$ cat config.mk
export PLATFORM = asap7
export DESIGN_NAME = led_mode_ctrl
export DESIGN_NICKNAME = d
export VERILOG_FILES = /design/src/rtl/led_ctrl_pkg.sv /design/src/rtl/btn_debounce.sv /design/src/rtl/led_mode_ctrl.sv
export SDC_FILE = /design/constraint.sdc
export NUM_CORES = 1
export LEC_CHECK = 0
export ABC_CLOCK_PERIOD_IN_PS = 770
export BUFFER_PORTS_ARGS = -buffer_cell BUFx2_ASAP7_75t_R
export CAP_MARGIN = 10
export CELL_PAD_IN_SITES_DETAIL_PLACEMENT = 0
export CELL_PAD_IN_SITES_GLOBAL_PLACEMENT = 1
export CORE_MARGIN = 1
export CORE_UTILIZATION = 26
export CORNER = WC
export DETAILED_ROUTE_END_ITERATION = 8
export PLACE_DENSITY_LB_ADDON = 0.1
export SLEW_MARGIN = 10
export SYNTH_ARGS = -nofsm -noshare
export SYNTH_HDL_FRONTEND = slang
export SYNTH_HIERARCHICAL = 1
export SYNTH_MINIMUM_KEEP_SIZE = 0
export SYNTH_SLANG_ARGS = --single-unit
$ cat constraint.sdc
# times in ps, capacitances in fF
create_clock -name clk -period 770 [get_ports clk]
set_input_delay 77 -clock clk [delete_from_list [all_inputs] [get_ports clk]]
set_output_delay 77 -clock clk [all_outputs]
set_load 2 [all_outputs]
$ cat src/rtl/led_ctrl_pkg.sv
// Shared types and constants for the two-button / four-LED mode controller.
package led_ctrl_pkg;

  typedef enum logic [1:0] {
    MODE_LOGIC = 2'd0,
    MODE_COUNT = 2'd1,
    MODE_CHASE = 2'd2,
    MODE_HOLD  = 2'd3
  } mode_t;

  localparam logic [3:0] CHASE_INIT = 4'b0001;

  // One chaser step; left moves the lit bit towards led_3.
  function automatic logic [3:0] chase_rotate(input logic [3:0] pattern, input logic right);
    return right ? {pattern[0], pattern[3:1]} : {pattern[2:0], pattern[3]};
  endfunction

endpackage

$ cat src/rtl/btn_debounce.sv
// Synchronises one raw button, debounces it and emits a one-cycle pulse on each debounced press.
module btn_debounce #(
  parameter int DEBOUNCE_CYCLES = 16
) (
  input  logic clk,
  input  logic rst_n,
  input  logic btn_raw,
  output logic db,
  output logic press
);

  localparam int CW = $clog2(DEBOUNCE_CYCLES);
  localparam logic [CW-1:0] CNT_LAST = CW'(DEBOUNCE_CYCLES - 1);

  logic          sync_a;
  logic          sync_b;
  logic          db_q;
  logic [CW-1:0] cnt;

  // The counter only advances while the synchronised level disagrees with db, so any agreement restarts it.
  always_ff @(posedge clk) begin
    if (!rst_n) begin
      sync_a <= 1'b0;
      sync_b <= 1'b0;
      db     <= 1'b0;
      db_q   <= 1'b0;
      cnt    <= '0;
    end else begin
      sync_a <= btn_raw;
      sync_b <= sync_a;
      db_q   <= db;
      if (sync_b == db) begin
        cnt <= '0;
      end else if (cnt == CNT_LAST) begin
        db  <= sync_b;
        cnt <= '0;
      end else begin
        cnt <= cnt + CW'(1);
      end
    end
  end

  assign press = db & ~db_q;

endmodule

$ cat src/rtl/led_mode_ctrl.sv
// Mode controller: btn_0 cycles LOGIC/COUNT/CHASE/HOLD, btn_1 is the per-mode action; LEDs are registered.
module led_mode_ctrl
  import led_ctrl_pkg::*;
#(
  parameter int DEBOUNCE_CYCLES = 16,
  parameter int TICK_DIV        = 8
) (
  input  logic       clk,
  input  logic       rst_n,
  input  logic       btn_0,
  input  logic       btn_1,
  output logic       led_0,
  output logic       led_1,
  output logic       led_2,
  output logic       led_3,
  output logic [1:0] mode
);

  localparam int TW = $clog2(TICK_DIV);
  localparam logic [TW-1:0] TICK_LAST = TW'(TICK_DIV - 1);

  logic db0, db1, press0, press1, act;

  mode_t         mode_q, mode_d;
  logic [3:0]    count_q, count_d;
  logic [3:0]    pattern_q, pattern_d;
  logic          dir_q, dir_d;
  logic [TW-1:0] tick_q, tick_d;
  logic [3:0]    led_q, led_d;

  btn_debounce #(.DEBOUNCE_CYCLES(DEBOUNCE_CYCLES)) u_db0 (
    .clk(clk), .rst_n(rst_n), .btn_raw(btn_0), .db(db0), .press(press0)
  );

  btn_debounce #(.DEBOUNCE_CYCLES(DEBOUNCE_CYCLES)) u_db1 (
    .clk(clk), .rst_n(rst_n), .btn_raw(btn_1), .db(db1), .press(press1)
  );

  always_ff @(posedge clk) begin
    if (!rst_n) begin
      mode_q    <= MODE_LOGIC;
      count_q   <= 4'd0;
      pattern_q <= CHASE_INIT;
      dir_q     <= 1'b0;
      tick_q    <= '0;
      led_q     <= 4'd0;
    end else begin
      mode_q    <= mode_d;
      count_q   <= count_d;
      pattern_q <= pattern_d;
      dir_q     <= dir_d;
      tick_q    <= tick_d;
      led_q     <= led_d;
    end
  end

  // A mode press wins over a simultaneous action press, which is dropped.
  always_comb begin
    mode_d    = mode_q;
    count_d   = count_q;
    pattern_d = pattern_q;
    dir_d     = dir_q;
    tick_d    = tick_q;
    led_d     = led_q;
    act       = press1 & ~press0;

    unique case (mode_q)
      MODE_LOGIC: led_d = {db0 | db1, db0 & db1, db1, db0};
      MODE_COUNT: begin
        led_d = count_q;
        if (act) count_d = count_q + 4'd1;
      end
      MODE_CHASE: begin
        led_d = pattern_q;
        if (tick_q == TICK_LAST) begin
          tick_d    = '0;
          pattern_d = chase_rotate(pattern_q, dir_q);
        end else begin
          tick_d = tick_q + TW'(1);
        end
        if (act) dir_d = ~dir_q;
      end
      MODE_HOLD: begin
        if (act) led_d = 4'd0;
      end
    endcase

    // HOLD needs no capture register: led_q keeps whatever CHASE wrote on the transition edge.
    if (press0) begin
      mode_d = mode_t'(mode_q + 2'd1);
      if (mode_q == MODE_COUNT) begin
        pattern_d = CHASE_INIT;
        tick_d    = '0;
      end
    end
  end

  assign led_0 = led_q[0];
  assign led_1 = led_q[1];
  assign led_2 = led_q[2];
  assign led_3 = led_q[3];
  assign mode  = mode_q;

endmodule
==> metrics.txt, run 1 <==
multi-input logic area 11.0 um2; Cell Rows 34; Root Buffer BUFx2; M3 GRT Util 0.0611; commonest non-fill, non-tap cells in the layout DFFHQNx1 (34), AND2x2 (16), NAND2x1 (15), BUFx2 (14), INVx1 (12); ys flop type DFFHQNx1; later-pin clock latency in the skew report 77 ps; CP arrival roughly 470 ps; GRT busiest layer M2; gpl congestion 0.488; setup TNS 0 ps; drt first pass iters 3; hpwl dp 257 um; CP Buf/Inv Count 1; Routed WL 341 um; sequential element share of the synthesized area 0.428; vias per cell 5.31; GRT Util Overall 0.0341; global route overflow 0; largest net degree at the start of global routing 25; M4 Resource Use GR 0.0162; Crit Path Max Fanout 12; Worst IR Drop VDD 799 uV; Mapped Cells 169; Setup WS post-layout 359 ps; postcts setup bufs 0; measured slew at the worst slew-check pin around 210 ps; GRT M2 Usage 0.0793; first-pass GRT wire length 585 um; ranking of synthesized cells by area DFFHQNx1 (43%), AND2x2 (6.0%), NAND2x1 (5.7%); total CTS buffers 5; area added between synthesis and finish 10.4%; adder-cell share of the synthesized area 0; r2r startpoint mode[0]$_SDFFE_PN0P_; clk sinks 34; flops & latches, synth 34; clk slew on worst S/H paths 52 ps; combinational family with the most area after synthesis simple AND/OR/NAND/NOR gates; simple-gate share of the synthesized area 0.282; crit path cell chain INVx2 -> OR5x1 -> AND2x2 -> OAI21x1; post-synthesis net count 173; outcome finished clean; # H-tree levels 2; Design Area, Final approximately 26 um2; # IOs 10; RSZ-0062 raised after global routing no; DP Worst Slack 369 ps; Area after DPL 24.5 um2; post-synthesis compound-gate area fraction 0.130; Die X 11.4 um; DRC Markers 0; Core Util, Final 0.296; final count of negative-setup-slack endpoints 0; CP top delay family simple AND/OR/NAND/NOR gates; area share of the largest cell type after synthesis 0.428; Nets approximately 180; share of cells above drive strength 1 0.382; area leader, netlist DFFHQNx1; Clock Skew roughly 7.3 ps; critical hold path startpoint btn_0; vias in the first global route 1282; crit path time final 411 ps; DRT antenna net count 0; Longest Clk Path Bufs 2; xor/xnor share of the synthesized area 0.0636; Max-slew headroom 0.340; Mapped Area 23.2 um2; Mapped Avg Cell Area 0.137 um2; Leak Pwr 346 nW; Pwr per Cell Area 3080 nW/um2; CTS tree built; Yosys cell types 32; critical path endpoint category flip-flop; PostCTS Resize Cnt 0; die area 131 um2; maxcap violations 0; Fill cells roughly 400; worst hold-check path type in -> reg; hold slack around 21 ps; Crit Path Class reg -> reg; Startpoint Class flip-flop; CP peak stage delay 147 ps; Final period util 0.534; Buffers on Ports 9; area of the core region 86.3 um2; Max Fclk 2430 MHz; asr flop ratio synth 0; Starting Density 0.269; most common cell after layout, fill and taps aside DFFHQNx1; vias approximately 1300; Max Slew Vio Count 0; Final Hold Viols 0; Diodes inserted 0; cts hold-fix bufs 0; wire per inst 1.41 um; CP startpoint mode[0]$_SDFFE_PN0P_; Ys Warns 34; DRT iter0 DRCs approximately 40; Reg area 9.91 um2; CP max-delay cell DFFHQNx1; critical path data required time 824 ps; Die Ht ~11 um
-- synth_stat cells (2+ instances only) --
cell type,n
BUFx6f,3
OA21x2,2
XOR2x1,2
AND3x2,4
AND2x2,16
OR2x2,2
INVx1,12
NAND2x1,15
AO21x2,2
BUFx2,9
AND3x1,9
XNOR2x2,3
NOR2x1,9
XOR2x2,4
OAI21x1,9
OR4x1,2
INVx2,3
NOR3x1,2
DFFHQNx1,34
AO21x1,3
OA211x2,9
OR3x1,5
-- final timing paths --
path	depth (start not counted)	endpoint	slack, ps
max	4	pattern_q[0]$_SDFF_PN1_	359
min	2	u_db0/sync_a$_SDFF_PN0_	21
max reg2reg	4	pattern_q[0]$_SDFF_PN1_	359
min reg2reg	1	u_db1/sync_b$_SDFF_PN0_	67
-- state kept, by name (all words and copies together) (netlist names) --
name and count:
u_db0/db 1, u_db0/db_q 1, u_db1/cnt 4, u_db1/sync_b 1, tick_q 3, mode 2
led_q 4, u_db1/db_q 1, count_q 4, u_db0/sync_b 1, u_db0/cnt 4, dir_q 1
u_db0/sync_a 1, pattern_q 4, u_db1/sync_a 1, u_db1/db 1
-- cell type report --
cell class                      instances  share of cell area
Tap cell                               68              0.0775
Inverter                               16              0.0348
Sequential cell                        34               0.388
Timing Repair Buffer                    9              0.0257
Clock buffer                            8              0.0439
Multi-Input combinational cell        106               0.430
-- cells by family after synthesis --
kind of cell / count (synthesis)
buffers and inverters: 29
DFF: 34
and+or+nand+nor: 70
AOI/OAI and AO/OA: 27
xor gates and xnor gates: 9
-- power breakdown --
| part | total, W | internal [W] | switching (W) |
|---|---|---|---|
| combinational | 0.00000179 | 0.000000618 | 0.000000933 |
| clock | 0.0000355 | 0.0000214 | 0.0000140 |
| sequential | 0.0000414 | 0.0000411 | 0.000000282 |
-- metal layers --
| layer | vias up | routed length (um) |
|---|---|---|
| M7 | - | 0 |
| M3 | 37 | 153 |
| M6 | 0 | 0 |
| M5 | 0 | 6 |
| M1 | 556 | - |
| M4 | 7 | 18 |
| M2 | 680 | 162 |
-- through the flow --
step / total power (W) / std cells
final: 0.0000787 / 241
after global routing: 0.0000807 / 241
after CTS: 0.0000795 / 241
after detailed placement: 0.0000451 / 233
after global placement: 0.0000450 / 233
after floorplan: 0.0000445 / 169
Power figures use the tool's default switching activity.
==> run 2: changes to the inputs <==
- ABC_CLOCK_PERIOD_IN_PS: 770 -> 340
- clock period: 770 -> 340 ps (I/O delays scaled with it)
==> run 2 against run 1 <==
Cell count up 5.8%. Worst hold slack better by 3.4 ps. Critical path depth increased by 2. Register-to-register slack worse by 360 ps. Via count rose by 5.8%. Combinational power rose to 2.6 times the previous value.
==> metrics.txt, run 2 (synthesis results as in run 1) <==
crit path time final 339 ps; setup TNS 0 ps; CP arrival 395 ps; Startpoint Class flip-flop; Nets 192; Crit Path Max Fanout 4; GRT Util Overall 0.0364; Max Slew Vio Count 0; Diodes inserted 0; PostCTS Resize Cnt 0; hpwl dp 273 um; most common cell after layout, fill and taps aside DFFHQNx1; wire per inst about 1.4 um; Worst IR Drop VDD ~1200 uV; area added between synthesis and finish 13.7%; Die Ht 11.4 um; total power between 0.0001 and 0.00015 W; internal power 0.000111 W; total CTS buffers 5; outcome finished clean; Cell Rows 34; # IOs 10; sw power roughly 0.000032 W; vias 1354; largest net degree at the start of global routing 24; share of cells above drive strength 1 0.433; Routed WL between 300 and 400 um; postcts setup bufs 0; Max Fclk 2950 MHz; Final Hold Viols 0; DRC Markers 0; clk sinks 34; gpl congestion about 0.50; critical path data required time 395 ps; area of the core region 86.3 um2; DRT iter0 DRCs 50; commonest non-fill, non-tap cells in the layout DFFHQNx1 (34), BUFx2 (27), NAND2x1 (15), AND2x2 (15), INVx1 (11); drt first pass iters 4; vias per cell 5.31; Pwr per Cell Area 5430 nW/um2; clk slew on worst S/H paths approximately 45 ps; Leak Pwr 366 nW; combinational share of power 0.032; Starting Density 0.269; hold slack 24.3 ps; die area 131 um2; measured slew at the worst slew-check pin 120 ps; Max-slew headroom 0.625; Crit Path Class reg -> reg; later-pin clock latency in the skew report ~75 ps; first-pass GRT wire length just over 600 um; r2r setup slk 0.6 ps; global route overflow 0; vias in the first global route around 1400; Final period util 0.998; final count of negative-setup-slack endpoints 0; Core Util, Final 0.305; critical path endpoint category flip-flop; Die X 11.4 um; CTS tree built; Buffers on Ports 9; worst hold-check path type in -> reg; maxcap violations 0; Reg power frac 0.656; RSZ-0062 raised after global routing yes; DRT antenna net count 0; Longest Clk Path Bufs 2; clock power share 0.312; # H-tree levels 2; sw frac 0.221; Clock Skew a little over 6 ps; Root Buffer BUFx2
## run 2: changes by cell type in the layout (fill, tap and decap cells not counted), sizes merged
cell  previous run  this run
BUF             17        31
## run 2: power groups by stage
stage	clock network (W)	logic, W	registers [W]
finish	0.0000446	0.00000463	0.0000938
floorplan	0	0.00000267	0.0000977
detailed placement	0	0.00000413	0.0000978
global placement	0	0.00000408	0.0000978
CTS	0.0000467	0.00000442	0.0000937
global route	0.0000494	0.00000495	0.0000937
## run 2: area by class of cell
| type | instances | area, um2 |
|---|---|---|
| sequential | 34 | 9.91 |
| inverter | 16 | 0.919 |
| timing repair buffer | 25 | 1.98 |
| tap | 68 | 1.98 |
| multi-input combinational | 106 | 11.1 |
| clock buffer | 6 | 0.481 |
| fill | 393 | 59.9 |
## run 2: final timing paths
path / startpoint / depth (start not counted) / to
max reg2reg: u_db1/db$_SDFFE_PN0P_ / 6 / count_q[1]$_SDFFE_PN0P_
min reg2reg: u_db1/sync_a$_SDFF_PN0_ / 1 / u_db1/sync_b$_SDFF_PN0_
max: u_db1/db$_SDFFE_PN0P_ / 6 / count_q[1]$_SDFFE_PN0P_
min: rst_n / 4 / pattern_q[0]$_SDFF_PN1_
## run 2: per-stage QoR
step | instances | instance area [um2] | setup slack, ps
after floorplan | 169 | 23.2 | -13.6
final | 255 | 26.3 | 0.601
after global routing | 255 | 26.3 | -8.79
after detailed placement | 245 | 25.6 | 5.99
after global placement | 245 | 25.6 | 9.13
after CTS | 253 | 26.2 | -0.744
## run 2: routing by layer
metal | track usage | up-vias | wire length, um
M3 | 0.0733 | 32 | 175
M1 | - | 586 | -
M7 | 0 | - | 0
M4 | 0.0162 | 7 | 16
M6 | 0 | 0 | 0
M5 | 0.0115 | 0 | 7
M2 | 0.0763 | 729 | 161
## run 2: critical path, stage by stage, from the launching register on
cell and delay (ps):
DFFHQNx1 93, INVx2 20, AND2x4 32, INVx3 13
OR5x2 81, XOR2x2 53, AND2x2 28
## run 2: repair_timing
item / 4_1_cts / 5_1_grt
endpoints found under the setup margin: 1 / 3
hold buffers: 2 / 2
endpoints found under the hold margin: 2 / 2
==> run 3: changes to the inputs <==
- ABC_CLOCK_PERIOD_IN_PS: 340 -> 390
- clock period: 340 -> 390 ps (I/O delays scaled with it)
==> run 3 against run 2 <==
Clock skew increased by 2.8 ps. Utilization decreased by 0.29 points. Global-route usage decreased by 0.15 points. Register-to-register slack improved by 22 ps. Sequential power decreased by 13%. Total power increased by 9.2%.
==> metrics.txt, run 3 (synthesis results as in run 1) <==
Starting Density 0.269; Max Fclk between 2000 and 3000 MHz; Area after DPL 24.8 um2; Max-slew headroom 0.616; wl on M2 about 150 um; M4 WL ~15 um; Leak Pwr about 360 nW; setup TNS 0 ps; Nets 182; Root Buffer BUFx2; Fill cells 380; CP peak stage delay roughly 96 ps; DP Worst Slack roughly 32 ps; Routed WL 340 um; global route overflow 0; outcome finished clean; vias per cell roughly 5.3; commonest non-fill, non-tap cells in the layout DFFHQNx1 (34), BUFx2 (18), AND2x2 (16), NAND2x1 (15), INVx1 (12); Design Area, Final 26.1 um2; later-pin clock latency in the skew report 79 ps; clk slew on worst S/H paths between 50 and 60 ps; crit path cell chain INVx2 -> AND2x2 -> INVx1 -> OR5x2 -> XOR2x2 -> AND2x2; most common cell after layout, fill and taps aside DFFHQNx1; measured slew at the worst slew-check pin 123 ps; DRC Markers 0; critical path data required time 447 ps; Worst IR Drop VDD 1630 uV; gpl congestion 0.519; Die Ht 11.4 um; # H-tree levels 2; WL M3 164 um; share of cells above drive strength 1 0.402; vias 1312; CTS tree built; Startpoint Class flip-flop; clk sinks 34; vias in the first global route 1335; critical path endpoint category flip-flop; Crit Path Class reg -> reg; Buffers on Ports 9; Diodes inserted 0; Max Slew Vio Count 0; PostCTS Resize Cnt 0; CP arrival about 420 ps; total CTS buffers 5; GRT Util Overall 0.0349; Reg area 9.91 um2; Crit Path Max Fanout 4; postcts setup bufs 0; Setup WS post-layout approximately 22 ps; DRT iter0 DRCs 30; hpwl dp roughly 260 um; die area 131 um2; final count of negative-setup-slack endpoints 0; cts hold-fix bufs 2; DRT antenna net count 0; area of the core region 86.3 um2; first-pass GRT wire length just under 600 um; RSZ-0062 raised after global routing no; multi-input logic area 11.0 um2; Longest Clk Path Bufs 2; Final period util 0.943; maxcap violations 0; # IOs 10; Final Hold Viols 0; largest net degree at the start of global routing 24; worst hold-check path type in -> reg; wire per inst approximately 1.4 um; area added between synthesis and finish 12.6%; most used cell, CP AND2x2; drt first pass iters 2; crit path time final 368 ps; Die X 11.4 um; Clock Skew slightly below 9 ps; Pwr per Cell Area 5990 nW/um2; Cell Rows 34; CP max-delay cell DFFHQNx1
run 3: cell count changes in the layout (fill, tap and decap cells not counted):
| cell | previous run | this run |
|---|---|---|
| BUFx24 | 0 | 1 |
| BUFx6f | 2 | 1 |
| BUFx2 | 27 | 18 |
| INVx1 | 11 | 12 |
| INVx3 | 1 | 0 |
| AND2x4 | 1 | 0 |
| AND2x2 | 15 | 16 |
| BUFx10 | 0 | 1 |
run 3: layout make-up:
class | count | area share
well taps | 68 | 0.0760
repair buffers | 15 | 0.0453
flip-flops and latches | 34 | 0.380
multi-input cells | 106 | 0.422
inverters | 16 | 0.0341
clock buffers | 8 | 0.0430
run 3: worst max-delay path, delay by kind of cell (launching register included):
family | cells | cell delay [ps]
simple gates | 3 | 154
buf+inv | 2 | 43
flops | 1 | 96
xor+xnor | 1 | 54
run 3: path summary, 6_finish.rpt:
| kind | startpoint | to | slack (ps) | cells after the start |
|---|---|---|---|---|
| worst max-delay path | u_db1/db$_SDFFE_PN0P_ | count_q[1]$_SDFFE_PN0P_ | 22 | 6 |
| worst min-delay path | btn_1 | u_db1/sync_a$_SDFF_PN0_ | 8 | 3 |
| worst max register to register | u_db1/db$_SDFFE_PN0P_ | count_q[1]$_SDFFE_PN0P_ | 22 | 6 |
| worst min register to register | u_db0/sync_a$_SDFF_PN0_ | u_db0/sync_b$_SDFF_PN0_ | 67 | 1 |
run 3: metrics by stage:
| stage | hold WS (ps) | std cells | util | power, W |
|---|---|---|---|---|
| final | 7.54 | 247 | 0.303 | 0.000156 |
| after global routing | 0.296 | 247 | 0.303 | 0.000160 |
| after CTS | 5.15 | 247 | 0.303 | 0.000157 |
| after detailed placement | 72.7 | 237 | 0.288 | 0.0000888 |
| after global placement | 72.5 | 237 | 0.288 | 0.0000888 |
| after floorplan | 41.9 | 169 | - | 0.0000876 |
run 3: power breakdown:
group          leakage [nW]  internal, W  switching (W)
logic                   249   0.00000152     0.00000198
registers              87.2    0.0000811    0.000000547
clock network          20.7    0.0000423      0.0000284
total                   357     0.000125      0.0000310
run 3: layer usage:
metal,GRT usage,share of wire
M2,0.0754,0.45
M3,0.0673,0.48
M4,0.0171,0.044
M5,0.0109,0.021
M6,0,0
M7,0,0
